<file path="src/rtl/enable_period_monitor_pkg.sv">
// Shared definitions for the enable-strobe period monitor: state encoding
// and the width of the consecutive-match counter.
package enable_period_monitor_pkg;

    localparam int LOCK_CNT_W = 4;

    typedef enum logic [1:0] {
        IDLE    = 2'd0,
        MEASURE = 2'd1,
        LOCKED  = 2'd2,
        FAULT   = 2'd3
    } state_t;

endpackage

</file>
<file path="src/rtl/enable_period_monitor_sat_counter.sv">
// Interval counter: synchronous load-to-1 on a strobe, otherwise counts up
// and holds at all-ones instead of wrapping.
module sat_counter #(
    parameter int WIDTH = 8
) (
    input  logic             clk,
    input  logic             rst,
    input  logic             load,
    output logic [WIDTH-1:0] count
);

    localparam logic [WIDTH-1:0] MAX = '1;

    always_ff @(posedge clk) begin
        if (rst) begin
            count <= '0;
        end else if (load) begin
            count <= WIDTH'(1);
        end else if (count != MAX) begin
            count <= count + 1'b1;
        end
    end

endmodule

</file>
<file path="src/rtl/enable_period_monitor.sv">
// Measures the spacing of a single-cycle enable strobe, declares lock after
// LOCK_COUNT in-tolerance periods and faults on a bad or missing strobe.
//   state   | meaning
//   IDLE    | no strobe seen since reset or fault clear
//   MEASURE | counting consecutive in-tolerance periods
//   LOCKED  | cadence good; any bad or late strobe faults
//   FAULT   | cadence lost; waits for clear_fault
module enable_period_monitor
    import enable_period_monitor_pkg::*;
#(
    parameter int WIDTH      = 8,
    parameter int EXPECTED   = 3,
    parameter int TOL        = 0,
    parameter int LOCK_COUNT = 4
) (
    input  logic             clk,
    input  logic             rst,
    input  logic             enable,
    input  logic             clear_fault,
    output logic [WIDTH-1:0] period,
    output logic             period_valid,
    output logic             locked,
    output logic             fault
);

    if (EXPECTED + TOL >= (2 ** WIDTH) - 1) begin : g_bad_expected
        $fatal(1, "enable_period_monitor: EXPECTED+TOL must be below the saturation value");
    end
    if (LOCK_COUNT < 1 || LOCK_COUNT > 15) begin : g_bad_lock_count
        $fatal(1, "enable_period_monitor: LOCK_COUNT must be in 1..15");
    end

    localparam logic [WIDTH:0]            EXP_W   = (WIDTH+1)'(EXPECTED);
    localparam logic [WIDTH:0]            TOL_W   = (WIDTH+1)'(TOL);
    localparam logic [WIDTH:0]            LIMIT_W = (WIDTH+1)'(EXPECTED + TOL);
    localparam logic [WIDTH-1:0]          CNT_MAX = '1;
    localparam logic [LOCK_CNT_W-1:0]     LOCK_N  = LOCK_CNT_W'(LOCK_COUNT);

    state_t                  state;
    state_t                  state_nxt;
    logic [WIDTH-1:0]        cnt;
    logic [WIDTH:0]          cnt_ext;
    logic [WIDTH:0]          dev;
    logic [LOCK_CNT_W-1:0]   match_cnt;
    logic [LOCK_CNT_W-1:0]   match_nxt;
    logic [LOCK_CNT_W-1:0]   match_inc;
    logic                    is_match;
    logic                    missing;
    logic                    capture;

    sat_counter #(.WIDTH(WIDTH)) u_cnt (
        .clk   (clk),
        .rst   (rst),
        .load  (enable),
        .count (cnt)
    );

    // A saturated count means the true interval is unknown, so it never matches.
    assign cnt_ext   = {1'b0, cnt};
    assign dev       = (cnt_ext >= EXP_W) ? (cnt_ext - EXP_W) : (EXP_W - cnt_ext);
    assign is_match  = (dev <= TOL_W) && (cnt != CNT_MAX);
    assign missing   = !enable && (cnt_ext == LIMIT_W);
    assign match_inc = match_cnt + 1'b1;

    always_comb begin
        state_nxt = state;
        match_nxt = match_cnt;
        capture   = 1'b0;
        case (state)
            IDLE: begin
                if (enable) begin
                    state_nxt = MEASURE;
                    match_nxt = '0;
                end
            end
            MEASURE: begin
                if (enable) begin
                    capture = 1'b1;
                    if (is_match) begin
                        match_nxt = match_inc;
                        if (match_inc == LOCK_N) state_nxt = LOCKED;
                    end else begin
                        match_nxt = '0;
                    end
                end
            end
            LOCKED: begin
                if (enable) begin
                    capture = 1'b1;
                    if (!is_match) state_nxt = FAULT;
                end else if (missing) begin
                    state_nxt = FAULT;
                end
            end
            FAULT: begin
                // A strobe coinciding with the clear restarts measurement
                // rather than reporting a period across the fault.
                if (clear_fault) begin
                    match_nxt = '0;
                    state_nxt = enable ? MEASURE : IDLE;
                end else if (enable) begin
                    capture = 1'b1;
                end
            end
            default: begin
                state_nxt = IDLE;
                match_nxt = '0;
            end
        endcase
    end

    always_ff @(posedge clk) begin
        if (rst) begin
            state        <= IDLE;
            match_cnt    <= '0;
            period       <= '0;
            period_valid <= 1'b0;
            locked       <= 1'b0;
            fault        <= 1'b0;
        end else begin
            state        <= state_nxt;
            match_cnt    <= match_nxt;
            period_valid <= capture;
            if (capture) period <= cnt;
            locked       <= (state_nxt == LOCKED);
            fault        <= (state_nxt == FAULT);
        end
    end

endmodule

</file>
<file path="config.mk">
export PLATFORM = ihp-sg13g2
export DESIGN_NAME = enable_period_monitor
export DESIGN_NICKNAME = d
export VERILOG_FILES = /design/src/rtl/enable_period_monitor_pkg.sv /design/src/rtl/enable_period_monitor_sat_counter.sv /design/src/rtl/enable_period_monitor.sv
export SDC_FILE = /design/constraint.sdc
export NUM_CORES = 1
export LEC_CHECK = 0
export CAP_MARGIN = 25
export CORE_MARGIN = 30
export CORE_UTILIZATION = 54
export DETAILED_ROUTE_END_ITERATION = 8
export DONT_BUFFER_PORTS = 1
export PLACE_DENSITY = 0.72
export RECOVER_POWER = 50
export SETUP_SLACK_MARGIN = 0.15
export SKIP_CTS_REPAIR_TIMING = 1
export SLEW_MARGIN = 20
export SYNTH_ARGS = -nofsm -noshare
export SYNTH_HDL_FRONTEND = slang
export SYNTH_HIERARCHICAL = 1
export SYNTH_SLANG_ARGS = --single-unit
</file>
<file path="constraint.sdc">
create_clock -name clk -period 1.1 [get_ports clk]
set_input_delay 0.22 -clock clk [delete_from_list [all_inputs] [get_ports clk]]
set_output_delay 0.22 -clock clk [all_outputs]
set_load 0.01 [all_outputs]
</file>
<file path="ihp-sg13g2_excerpts/config.mk">
# From ihp-sg13g2/config.mk (excerpt)
# The design's config.mk overrides what is set with ?=.
export DONT_USE_CELLS += \
sg13g2_lgcp_1 \
sg13g2_sighold \
sg13g2_slgcp_1 \
sg13g2_dfrbp_2
export CORE_MARGIN ?= 17.5
export PLACE_DENSITY ?= 0.65
export MIN_ROUTING_LAYER    ?= Metal2
export MAX_ROUTING_LAYER    ?= Metal5
</file>
<file path="ihp-sg13g2_excerpts/tech.lef">
# From ihp-sg13g2/lef/sg13g2_tech.lef (excerpt)
LAYER Metal1
  TYPE ROUTING ;
  DIRECTION HORIZONTAL ;
  PITCH 0.42 ;
  WIDTH 0.16 ;
END Metal1
LAYER Metal2
  TYPE ROUTING ;
  DIRECTION VERTICAL ;
  PITCH 0.48 ;
  WIDTH 0.20 ;
END Metal2
LAYER Metal3
  TYPE ROUTING ;
  DIRECTION HORIZONTAL ;
  PITCH 0.42 ;
  WIDTH 0.20 ;
END Metal3
LAYER Metal4
  TYPE ROUTING ;
  DIRECTION VERTICAL ;
  PITCH 0.48 ;
  WIDTH 0.20 ;
END Metal4
LAYER Metal5
  TYPE ROUTING ;
  DIRECTION HORIZONTAL ;
  PITCH 0.42 ;
  WIDTH 0.20 ;
END Metal5
# From ihp-sg13g2/lef/sg13g2_stdcell.lef (excerpt)
SITE CoreSite
  CLASS CORE ;
  SIZE 0.48 BY 3.78 ;
END CoreSite
</file>
<file path="ihp-sg13g2_excerpts/setRC.tcl">
# From ihp-sg13g2/setRC.tcl (excerpt)
# Resistance in kohm and capacitance in pF, per um of wire. Final timing uses extracted values instead.
set_layer_rc -layer Metal2 -resistance 2.53519E-03 -capacitance 1.69121E-04
set_layer_rc -layer Metal3 -resistance 1.54329E-03 -capacitance 1.82832E-04
set_layer_rc -layer Metal4 -resistance 6.31424E-04 -capacitance 1.66454E-04
set_layer_rc -layer Metal5 -resistance 6.84051E-04 -capacitance 8.57431E-05
set_wire_rc -signal -resistance 2.07259E-03 -capacitance 1.73072E-04
set_wire_rc -clock -resistance 2.48603E-03 -capacitance 1.44812E-04
</file>
<file path="ihp-sg13g2_excerpts/cells.lib">
/* Parts of the Liberty data used for synthesis and timing (excerpt, values as in the source).
   Cells: for some kinds of gate, the type with the most instances after synthesis (run 1). It also
   covers part of the worst setup path after synthesis (run 1). Some of that path's arcs have their
   delay table, with only the index points near the path's slews and loads. Where several tables fit
   an arc's edges, the slowest sets its delay; tables that set no delay on this path are left out.
   Further tables are examples, with their first few index points only. Other cells, attributes and
   tables are omitted. */
/* ihp-sg13g2/lib/sg13g2_stdcell_typ_1p20V_25C.lib */
library (sg13g2_stdcell_typ_1p20V_25C) {
  delay_model : table_lookup;
  capacitive_load_unit (1,pf);
  leakage_power_unit : "1pW";
  time_unit : "1ns";
  voltage_unit : "1V";
  nom_temperature : 25;
  nom_voltage : 1.2;
  operating_conditions (sg13g2_stdcell_typ_1p20V_25C) {
    process : 1;
    temperature : 25;
    voltage : 1.2;
  }
  lu_table_template (TIMING_DELAY_7x7ds1) {
    variable_1 : input_net_transition;
    variable_2 : total_output_net_capacitance;
  }
  power_lut_template (passive_POWER_7x1ds1) {
    variable_1 : input_transition_time;
  }
  cell (sg13g2_a22oi_1) {
    area : 10.8486;
    pin (Y) {
      direction : "output";
      function : "!((A1*A2)+(B1*B2))";
      timing () {
        related_pin : "B2";
        timing_sense : negative_unate;
        timing_type : combinational;
        when : "(A1 * !A2)";
        cell_rise (TIMING_DELAY_7x7ds1) {
          index_1 ("0.0186, 0.0966, 0.174");
          index_2 ("0.001, 0.0234");
          values ( \
            "0.0488768, 0.181292", \
            "0.0767183, 0.216653", \
            "0.0944001, 0.250369" \
          );
        }
      }
    }
    pin (A1) {
      direction : "input";
      capacitance : 0.00310361;
    }
    pin (A2) {
      direction : "input";
      capacitance : 0.00309569;
    }
    pin (B1) {
      direction : "input";
      capacitance : 0.00303787;
    }
    pin (B2) {
      direction : "input";
      capacitance : 0.00301539;
    }
  }
  cell (sg13g2_and2_1) {
    area : 9.072;
    pin (X) {
      direction : "output";
      function : "(A*B)";
      timing () {
        related_pin : "B";
        timing_sense : positive_unate;
        timing_type : combinational;
        cell_rise (TIMING_DELAY_7x7ds1) {
          index_1 ("0.0186, 0.0966, 0.174");
          index_2 ("0.001, 0.0234, 0.039");
          values ( \
            "0.0708644, 0.139707, 0.183297", \
            "0.101782, 0.171414, 0.21506", \
            "0.12286, 0.19369, 0.237393" \
          );
        }
      }
    }
    pin (A) {
      direction : "input";
      capacitance : 0.00254256;
    }
    pin (B) {
      direction : "input";
      capacitance : 0.00253612;
    }
  }
  cell (sg13g2_dfrbpq_1) {
    area : 48.9888;
    cell_leakage_power : 510.516;
    pin (Q) {
      direction : "output";
      function : "IQ";
      timing () {
        related_pin : "CLK";
        timing_sense : non_unate;
        timing_type : rising_edge;
        cell_fall (TIMING_DELAY_7x7ds1) {
          index_1 ("0.0186, 0.0966");
          index_2 ("0.001, 0.0234, 0.039, 0.0648");
          values ( \
            "0.154285, 0.209118, 0.243731, 0.300859", \
            "0.191894, 0.246853, 0.281603, 0.338701" \
          );
        }
      }
    }
    pin (CLK) {
      direction : "input";
      capacitance : 0.00276968;
      internal_power () {
        rise_power (passive_POWER_7x1ds1) {
          index_1 ("0.0186, 0.0966, 0.174");
          values ( \
            "0.0110468, 0.0106605, 0.0106869" \
          );
        }
      }
    }
    pin (D) {
      direction : "input";
      capacitance : 0.00141962;
    }
    pin (RESET_B) {
      direction : "input";
      capacitance : 0.00508666;
    }
    ff (IQ,IQN) {
      clear : "RESET_B'";
      clocked_on : "CLK";
      next_state : "D";
    }
  }
  cell (sg13g2_nand2_1) {
    area : 7.2576;
    cell_leakage_power : 81.2456;
    pin (Y) {
      direction : "output";
      function : "!(A*B)";
    }
    pin (A) {
      direction : "input";
      capacitance : 0.00288593;
    }
    pin (B) {
      direction : "input";
      capacitance : 0.00297812;
    }
  }
  cell (sg13g2_nand4_1) {
    area : 10.8864;
    pin (Y) {
      direction : "output";
      function : "!(A*B*C*D)";
      timing () {
        related_pin : "B";
        timing_sense : negative_unate;
        timing_type : combinational;
        cell_fall (TIMING_DELAY_7x7ds1) {
          index_1 ("0.0966, 0.174");
          index_2 ("0.001, 0.0234");
          values ( \
            "0.0971045, 0.281225", \
            "0.115536, 0.311595" \
          );
        }
      }
    }
    pin (A) {
      direction : "input";
      capacitance : 0.00287103;
    }
    pin (B) {
      direction : "input";
      capacitance : 0.00301034;
    }
    pin (C) {
      direction : "input";
      capacitance : 0.00302907;
    }
    pin (D) {
      direction : "input";
      capacitance : 0.00299934;
    }
  }
  cell (sg13g2_nor2b_1) {
    area : 9.072;
    cell_leakage_power : 130.258;
    pin (Y) {
      direction : "output";
      function : "!(A+!B_N)";
    }
    pin (A) {
      direction : "input";
      capacitance : 0.00292348;
    }
    pin (B_N) {
      direction : "input";
      capacitance : 0.00226593;
    }
  }
  cell (sg13g2_nor4_2) {
    area : 21.7728;
    pin (Y) {
      direction : "output";
      function : "!(A+B+C+D)";
      timing () {
        related_pin : "C";
        timing_sense : negative_unate;
        timing_type : combinational;
        cell_rise (TIMING_DELAY_7x7ds1) {
          index_1 ("0.0186, 0.0966");
          index_2 ("0.001, 0.0468, 0.078");
          values ( \
            "0.0914896, 0.366506, 0.550948", \
            "0.115165, 0.392629, 0.577629" \
          );
        }
      }
    }
    pin (A) {
      direction : "input";
      capacitance : 0.00575888;
    }
    pin (B) {
      direction : "input";
      capacitance : 0.00571716;
    }
    pin (C) {
      direction : "input";
      capacitance : 0.00567206;
    }
    pin (D) {
      direction : "input";
      capacitance : 0.00553397;
    }
  }
}
</file>
# [Use of the excerpt's cells after synthesis (run 1)]
[synth_cells_by_type] cell="dfrbpq_1" n=25 total_area_um2=1224.7
[synth_cells_by_type] cell="nor2b_1" n=13 total_area_um2=117.9
[synth_cells_by_type] cell="nand2_1" n=9 total_area_um2=65.3
[synth_cells_by_type] cell="and2_1" n=7 total_area_um2=63.5
[synth_cells_by_type] cell="nand4_1" n=2 total_area_um2=21.8
[synth_cells_by_type] cell="nor4_2" n=1 total_area_um2=21.8
[synth_cells_by_type] cell="a22oi_1" n=1 total_area_um2=10.8
[synth_cells_by_type] cell="other types (21)" n=62 total_area_um2=725.8
[synth_cells_by_type] cell="all cells" n=120 total_area_um2=2251.6

# [Cell delays on the worst setup path before layout (run 1)]
# Ideal clock, no wire load.
[synth_launch] kind="reg-to-reg" launch_clk_at_ns=0.0000
[synth_arcs] cell="dfrbpq_1" arc="CLK -> Q" edges="rise -> fall" input_slew_ns=0.0000 load_pF=0.0246 arc_delay_ns=0.2027
[synth_arcs] cell="or4_1" arc="A -> X" edges="fall -> fall" input_slew_ns=0.0821 load_pF=0.0056 arc_delay_ns=0.2257
[synth_arcs] cell="nor4_2" arc="C -> Y" edges="fall -> rise" input_slew_ns=0.0506 load_pF=0.0113 arc_delay_ns=0.1633
[synth_arcs] cell="nand4_1" arc="B -> Y" edges="rise -> fall" input_slew_ns=0.1582 load_pF=0.0060 arc_delay_ns=0.1546
[synth_arcs] cell="a22oi_1" arc="B2 -> Y" edges="fall -> rise" input_slew_ns=0.1168 load_pF=0.0086 arc_delay_ns=0.1301
[synth_arcs] cell="and2_1" arc="B -> X" edges="rise -> rise" input_slew_ns=0.1152 load_pF=0.0014 arc_delay_ns=0.1081
[synth_path_end] t_arrival_ns=0.9845 t_required_ns=0.9835 slack_ns=-0.0010

==> flow_metrics.env, run 1 <==
export IMPL_grtUsageTotal_pct=3.16
export IMPL_layout_min_cycle_time_ps=1110
export IMPL_crit_arrival_ps=1200
export IMPL_grt_max_degree=16
export IMPL_synth_compound_area_share_pct=6.28
export IMPL_p_comb_share_pct=4.2
export IMPL_drc=0
export IMPL_cts_tree="done"
export IMPL_vias_per_cell=5.54
export IMPL_maxCapViolations=0
export IMPL_pwr_share_clk_pct=18.3
export IMPL_startpoint_type="register"
export IMPL_die_w_um=125
export IMPL_core_um2=4130
export IMPL_power_switching_share_pct=15.0
export IMPL_tns_ps=-13.5
export IMPL_layout_drive_gt1_share_pct=16.5
export IMPL_path_clk_slew_ps=80
export IMPL_synth_most_common_cell="dfrbpq_1"
export IMPL_place_hpwl_um=2660
export IMPL_root_buffer="buf_2"
export IMPL_rsz0062_at_grt="true"
export IMPL_grt_ovfl_total=0
export IMPL_num_fill_cells=203
export IMPL_hold_path_startpoint="rst"
export IMPL_grt_pass1_vias=887
export IMPL_synth_area_leaders="dfrbpq_1, mux2_1, nor2b_1"
export IMPL_cts_max_level=2
export IMPL_clock_sinks=25
export IMPL_drv_slew=0
export IMPL_status="finished, violations left"
export IMPL_synth_distinct_cells=28
export IMPL_clock_latency_ps=210
export IMPL_tightest_slew_ps=279
export IMPL_netlist_area_um2=2250
export IMPL_syn_area_per_cell_um2=18.8
export IMPL_portBuffers=0
export IMPL_fin_worst_skew_ps=16.7
export IMPL_critPathCaptureType="register"
export IMPL_ant_nets=0
export IMPL_r2r_start="u_cnt/count[4]"
export IMPL_p_int_mw=1.36
export IMPL_vias=875
export IMPL_final_hold_viol_count=0
export IMPL_max_slew_margin_pct=88.9
export IMPL_ys_flop_type="dfrbpq_1"
export IMPL_wl_per_cell_um=21.9
export IMPL_syn_to_final_growth_pct=13.5
export IMPL_synthMuxAreaShare_pct=6.53
export IMPL_hold_class="in -> reg"
export IMPL_vdd_drop_max_v=0.00265
export IMPL_violations="negative setup slack"
export IMPL_start_util_pct=54.5
export IMPL_synth_largest_area_cell="dfrbpq_1"
export IMPL_setup_viol=1
export IMPL_antenna_found_initial=0
export IMPL_drt_metal2_wl_um=2000
export IMPL_finalCritPeriodShare_pct=101
export IMPL_synth_xor_area_share_pct=3.22
export IMPL_wl_metal3_um=1410
export IMPL_clk_path_buf_depth=2
export IMPL_synth_cells=120
export IMPL_nNetsFinal=161
export IMPL_grt_first_pass_wirelength_um=5490
export IMPL_row_count=17
export IMPL_die_y_um=125
export IMPL_synthSimpleGateAreaFrac_pct=26.4
export IMPL_drv_fanout=0
export IMPL_gp_congestion=0.485
export IMPL_synth_comb_area_leader="simple AND/OR/NAND/NOR gates"
export IMPL_timing_worst_setup_path_type="reg -> reg"
export IMPL_synth_top_area_share_pct=54.4
export IMPL_wl_um=3470
export IMPL_tap_cells=0
export IMPL_die_area_um2=15500
export IMPL_holdWs_ps=51.6
export IMPL_final_core_util_pct=61.9
export IMPL_drt_iter0_drc=35
export IMPL_switching_power_mw=0.240
export IMPL_synth_warnings=4
export IMPL_seqPwrFrac_pct=77.5
export IMPL_power_density_nw_per_um2=626
export IMPL_crit_path_start="u_cnt/count[4]"
export IMPL_design_area_um2=2560
export IMPL_num_antenna_cells=0
export IMPL_path_max_fanout=3
export IMPL_synth_seq_area_share_pct=54.4
export IMPL_finalWorstSetupSlack_ps=-13.5
export IMPL_max_freq_ghz=0.898
export IMPL_p_leak_nw=111
export IMPL_synth_ff_latch_count=25
export IMPL_cts_buffers=5
export IMPL_ios=15
export IMPL_dr_pass1_iters=4
export IMPL_synthTopCellsByCount="dfrbpq_1, nor2b_1, nand2_1"
export IMPL_place_area_um2=2460
export IMPL_route_metal4_wl_um=64
export IMPL_worstPathRequired_ps=1190
## per-layer routing
metal / up-vias / part of all wire (%) / GRT usage (%)
Metal1: 478 / - / -
Metal2: 384 / 58 / 8.13
Metal3: 13 / 41 / 4.89
Metal4: 0 / 1.8 / 0
Metal5: - / 0 / 0
## layout by cell type, fill, tap and decap left out, types with 2 or more instances in the layout
cell type and n:
nand2_1 8, dfrbpq_2 3, and2_1 7, nor2_1 7
buf_2 8, nor3_2 4, tiehi 25, xnor2_1 4
mux2_1 7, o21ai_1 2, nor2b_1 13, and3_1 2
nand2b_1 2, buf_1 7, dfrbpq_1 22, a21oi_1 4
nand3_1 5, nor3_1 5, a21oi_2 6, inv_1 5
nand4_1 2
## cell families (layout without fill, tap and decap cells)
logic type             Yosys count  after routing
AO/OA/AOI/OAI                   13             13
other                            2             25
XOR/XNOR                         5              5
flip-flops                      25             25
AND/OR/NAND/NOR                 61             61
buffers and inverters            6             21
multiplexers                     8              8
## area by class of cell
class                   instances  area [um^2]  area share [%]
clock inverters                 3         16.3           0.639
tie cells                      25          181            7.10
repair buffers                 11          102            3.97
clock buffers                   5         45.4            1.77
multi-input cells              87          971            38.0
inverters                       2         10.9           0.426
flip-flops and latches         25         1230            48.1
## critical path: stages, from the launching register on
cell      delay [ps]
dfrbpq_2         210
or4_1            210
nor4_2           120
nand4_1          170
a22oi_1          170
and2_1           120
## power by group through the flow
stage,clock (mW),combinational (mW),sequential [mW]
after CTS,0.300,0.0630,1.24
after global placement,0,0.0614,1.27
after floorplan,0,0.0511,1.27
final,0.293,0.0676,1.24
after detailed placement,0,0.0624,1.27
after global routing,0.324,0.0739,1.24
## final timing paths
check                  to  slack, ps  cells past startpoint
max                locked        -10                      5
min             period[6]         50                      1
max reg2reg        locked        -10                      5
min reg2reg  match_cnt[3]        370                      2
## state kept, by name (all words and copies together) (netlist names)
register / flops
state: 2
period: 8
match_cnt: 4
period_valid: 1
fault: 1
locked: 1
u_cnt/count: 8
## per-stage QoR
stage | total power, mW | cells | setup WS, ps
after floorplan | 1.32 | 143 | 61.3
after global placement | 1.33 | 148 | 43.7
after detailed placement | 1.33 | 148 | 34.8
after CTS | 1.60 | 156 | -7.96
after global routing | 1.64 | 158 | -79.0
final | 1.60 | 158 | -13.5
Power figures use the tool's default switching activity.
==> inputs of run 2 (changes only) <==
Settings changed: PLACE_DENSITY 0.72 to not set, PLACE_DENSITY_LB_ADDON set to 0.2.
==> flow_metrics.env, run 2 (synthesis results as in run 1) <==
export IMPL_layout_min_cycle_time_ps=1100
export IMPL_worstPathRequired_ps=1190
export IMPL_grt_pass1_vias=873
export IMPL_portBuffers=0
export IMPL_antenna_found_initial=0
export IMPL_root_buffer="buf_2"
export IMPL_syn_to_final_growth_pct=13.9
export IMPL_path_max_fanout=3
export IMPL_drv_slew=0
export IMPL_power_density_nw_per_um2=619
export IMPL_startpoint_type="register"
export IMPL_hold_path_end="period[6]"
export IMPL_maxCapViolations=0
export IMPL_die_w_um=125
export IMPL_switching_power_mw=0.227
export IMPL_wl_um=3300
export IMPL_p_comb_share_pct=4.1
export IMPL_num_fill_cells=217
export IMPL_crit_arrival_ps=1180
export IMPL_timing_rr_end="locked"
export IMPL_final_hold_viol_count=0
export IMPL_path_clk_slew_ps=80
export IMPL_place_hpwl_um=2470
export IMPL_mostFrequentLayoutCells="tiehi, dfrbpq_1, nor2b_1, nand2_1, buf_2"
export IMPL_wl_per_cell_um=20.9
export IMPL_gp_congestion=0.484
export IMPL_reg_largest_list="period (8), u_cnt/count (8), match_cnt (4)"
export IMPL_row_count=17
export IMPL_r2r_slack_ps=0.6
export IMPL_cts_max_level=2
export IMPL_rsz0062_at_grt="true"
export IMPL_tap_cells=0
export IMPL_drt_metal2_wl_um=1930
export IMPL_nNetsFinal=161
export IMPL_core_um2=4130
export IMPL_timing_worst_setup_path_type="reg -> reg"
export IMPL_layout_drive_gt1_share_pct=17.1
export IMPL_ant_nets=0
export IMPL_reg2reg_depth=6
export IMPL_ios=15
export IMPL_vias_per_cell=5.47
export IMPL_seqPwrFrac_pct=78.2
export IMPL_final_core_util_pct=62.0
export IMPL_dr_pass1_iters=4
export IMPL_num_antenna_cells=0
export IMPL_pwr_share_clk_pct=17.7
export IMPL_drc=0
export IMPL_max_slew_margin_pct=89.2
export IMPL_multi_input_area_um2=978
export IMPL_hold_class="in -> reg"
export IMPL_finalCritPeriodShare_pct=99.9
export IMPL_vdd_drop_max_v=0.00729
export IMPL_grtUsageTotal_pct=3.07
export IMPL_place_area_um2=2450
export IMPL_tightest_slew_ps=271
export IMPL_final_seq_area_um2=1230
export IMPL_start_util_pct=54.5
export IMPL_critPathCaptureType="register"
export IMPL_cts_tree="done"
export IMPL_clock_sinks=25
export IMPL_hold_depth=1
export IMPL_highest_layer="Metal4"
export IMPL_p_leak_nw=108
export IMPL_cts_buffers=5
export IMPL_design_area_um2=2560
export IMPL_max_freq_ghz=0.910
export IMPL_layout_commonest_cell="tiehi"
export IMPL_status="completed"
export IMPL_setup_viol=0
export IMPL_r2r_start="u_cnt/count[5]"
export IMPL_grt_first_pass_wirelength_um=5340
export IMPL_grt_max_degree=16
export IMPL_die_area_um2=15500
export IMPL_die_y_um=125
export IMPL_hold_path_startpoint="rst"
export IMPL_route_metal4_wl_um=38
export IMPL_power_switching_share_pct=14.3
export IMPL_p_int_mw=1.36
export IMPL_drt_iter0_drc=46
export IMPL_clock_latency_ps=210
export IMPL_wl_metal3_um=1330
export IMPL_vias=864
export IMPL_grt_ovfl_total=0
export IMPL_fin_worst_skew_ps=14.5
export IMPL_drv_fanout=0
export IMPL_clk_path_buf_depth=2
## run 2: cell type report
class,instances,area share (%)
Inverter,2,0.425
Tie cell,25,7.08
Clock inverter,3,0.637
Clock buffer,5,1.77
Sequential cell,25,48.0
Multi-Input combinational cell,87,38.1
Timing Repair Buffer,11,3.96
## run 2: stage by stage
stage / hold slack (ps) / setup slack (ps) / total power [mW] / cells / setup TNS (ps)
3_5_place_dp: 285 / 33.4 / 1.33 / 147 / 0
4_1_cts: 52.9 / -13.7 / 1.60 / 155 / -13.7
2_1_floorplan: 276 / 61.3 / 1.32 / 143 / 0
3_3_place_gp: 284 / 41.0 / 1.33 / 147 / 0
6_report: 53.4 / 0.604 / 1.59 / 158 / 0
5_1_grt: 43.1 / -67.4 / 1.63 / 158 / -179
## run 2: power by group through the flow
stage               sequential, mW  combinational [mW]  clock [mW]
floorplan                     1.27              0.0511           0
global placement              1.27              0.0609           0
detailed placement            1.27              0.0611           0
CTS                           1.24              0.0615       0.296
global route                  1.24              0.0718       0.322
finish                        1.24              0.0648       0.281
## run 2: how the worst max path moves through the flow
stage                              start     end  slack (ps)  cells past startpoint
after floorplan           u_cnt/count[4]  locked          60                      5
after global routing      u_cnt/count[5]  locked         -70                      5
final                     u_cnt/count[5]  locked         0.6                      6
after CTS                 u_cnt/count[5]  locked         -10                      5
after global placement    u_cnt/count[5]  locked          40                      5
after detailed placement  u_cnt/count[5]  locked          30                      5
## run 2: layer usage
layer | vias up | GRT usage [%]
Metal1 | 478 | -
Metal5 | - | 0
Metal3 | 10 | 4.62
Metal4 | 0 | 0
Metal2 | 376 | 8.07
## run 2: critical path, cell delays in order (launching register included)
cell and delay (ps):
dfrbpq_2 200, or4_1 210, nor4_2 110, buf_1 120
xnor2_1 70, a22oi_1 150, and2_1 120
==> inputs of run 3 (changes only) <==
Settings changed: RECOVER_POWER 50 to 25.
==> flow_metrics.env, run 3 (synthesis results as in run 1) <==
export IMPL_worstPathRequired_ps=1190
export IMPL_rsz0062_at_grt="true"
export IMPL_switching_power_mw=0.227
export IMPL_clock_latency_ps=210
export IMPL_layout_commonest_cell="tiehi"
export IMPL_start_util_pct=54.5
export IMPL_tap_cells=0
export IMPL_fin_worst_skew_ps=14.5
export IMPL_timing_worst_setup_path_type="reg -> reg"
export IMPL_drv_fanout=0
export IMPL_critPathCaptureType="register"
export IMPL_die_area_um2=15500
export IMPL_setup_viol=0
export IMPL_power_switching_share_pct=14.3
export IMPL_vdd_drop_max_v=0.00729
export IMPL_wl_metal3_um=1330
export IMPL_ios=15
export IMPL_portBuffers=0
export IMPL_grt_first_pass_wirelength_um=5340
export IMPL_core_um2=4130
export IMPL_die_y_um=125
export IMPL_hold_class="in -> reg"
export IMPL_drt_metal2_wl_um=1930
export IMPL_drv_slew=0
export IMPL_vias_per_cell=5.47
export IMPL_startpoint_type="register"
export IMPL_grt_pass1_vias=873
export IMPL_path_max_fanout=3
export IMPL_gp_congestion=0.484
export IMPL_cts_tree="done"
export IMPL_maxCapViolations=0
export IMPL_row_count=17
export IMPL_finalCritPeriodShare_pct=99.9
export IMPL_root_buffer="buf_2"
export IMPL_pwr_share_clk_pct=17.7
export IMPL_cts_max_level=2
export IMPL_crit_arrival_ps=1180
export IMPL_die_w_um=125
export IMPL_finalPower_mw=1.59
export IMPL_max_slew_margin_pct=89.2
export IMPL_tightest_slew_ps=271
export IMPL_max_freq_ghz=0.910
export IMPL_dr_pass1_iters=4
export IMPL_reg_largest_list="period (8), u_cnt/count (8), match_cnt (4)"
export IMPL_layout_min_cycle_time_ps=1100
export IMPL_grtUsageTotal_pct=3.07
export IMPL_seqPwrFrac_pct=78.2
export IMPL_nNetsFinal=161
export IMPL_power_density_nw_per_um2=618
export IMPL_p_comb_share_pct=4.1
export IMPL_grt_max_degree=16
export IMPL_p_int_mw=1.36
export IMPL_place_hpwl_um=2470
export IMPL_antenna_found_initial=0
export IMPL_p_leak_nw=108
export IMPL_wl_um=3300
export IMPL_layout_drive_gt1_share_pct=18.4
export IMPL_clock_sinks=25
export IMPL_mostFrequentLayoutCells="tiehi, dfrbpq_1, nor2b_1, nand2_1, buf_2"
export IMPL_grt_ovfl_total=0
export IMPL_cts_buffers=5
export IMPL_final_hold_viol_count=0
export IMPL_vias=864
export IMPL_drc=0
export IMPL_route_metal4_wl_um=38
export IMPL_final_core_util_pct=62.1
export IMPL_num_antenna_cells=0
export IMPL_drt_iter0_drc=46
export IMPL_path_clk_slew_ps=80
export IMPL_status="completed"
export IMPL_clk_path_buf_depth=2
export IMPL_ant_nets=0
export IMPL_wl_per_cell_um=20.9
export IMPL_syn_to_final_growth_pct=14.0
[run 3: cell types whose count changed in the layout (fill, tap and decap cells not counted)]
cell,previous run,this run
and4_2,0,2
and4_1,2,0
[run 3: worst max-delay path: stages, from the launching register on]
cell and delay (ps):
dfrbpq_2 200, or4_1 210, nor4_2 110, buf_1 120
xnor2_1 70, a22oi_1 150, and2_1 120
[run 3: worst paths after layout]
check / startpoint / endpoint / slack [ps] / cells after the start
setup / recovery: u_cnt/count[5] / locked / 0.7 / 6
hold reg to reg: match_cnt[1] / match_cnt[1] / 360 / 2
setup reg to reg: u_cnt/count[5] / locked / 0.7 / 6
hold / removal: rst / period[6] / 50 / 1
[run 3: layer usage]
layer   part of all wire, %  up-vias  GRT usage (%)
Metal3                   40       10           4.62
Metal4                  1.2        0              0
Metal5                    0        -              0
Metal1                    -      478              -
Metal2                   59      376           8.07
[run 3: cell type report]
cell class	instances	area, um^2
repair buffers	11	102
tie cells	25	181
inverters	2	10.9
clock inverters	3	16.3
clock buffers	5	45.4
multi-input cells	87	982
fillers	217	1570
flip-flops and latches	25	1230
[run 3: power by group through the flow]
stage | registers (mW) | clock network (mW) | logic [mW]
finish | 1.24 | 0.281 | 0.0648
global route | 1.24 | 0.322 | 0.0718
CTS | 1.24 | 0.296 | 0.0615
detailed placement | 1.27 | 0 | 0.0611
global placement | 1.27 | 0 | 0.0609
floorplan | 1.27 | 0 | 0.0511
[run 3: per-stage QoR]
step                worst slack [ps]  hold WS, ps  cells  TNS (ps)  instance area, um^2
floorplan                       61.3          276    143         0                 2430
global route                   -67.4         43.1    158      -179                 2570
CTS                            -13.7         52.9    155     -13.7                 2520
detailed placement              33.4          285    147         0                 2450
finish                         0.702         53.4    158         0                 2570
global placement                41.0          284    147         0                 2450
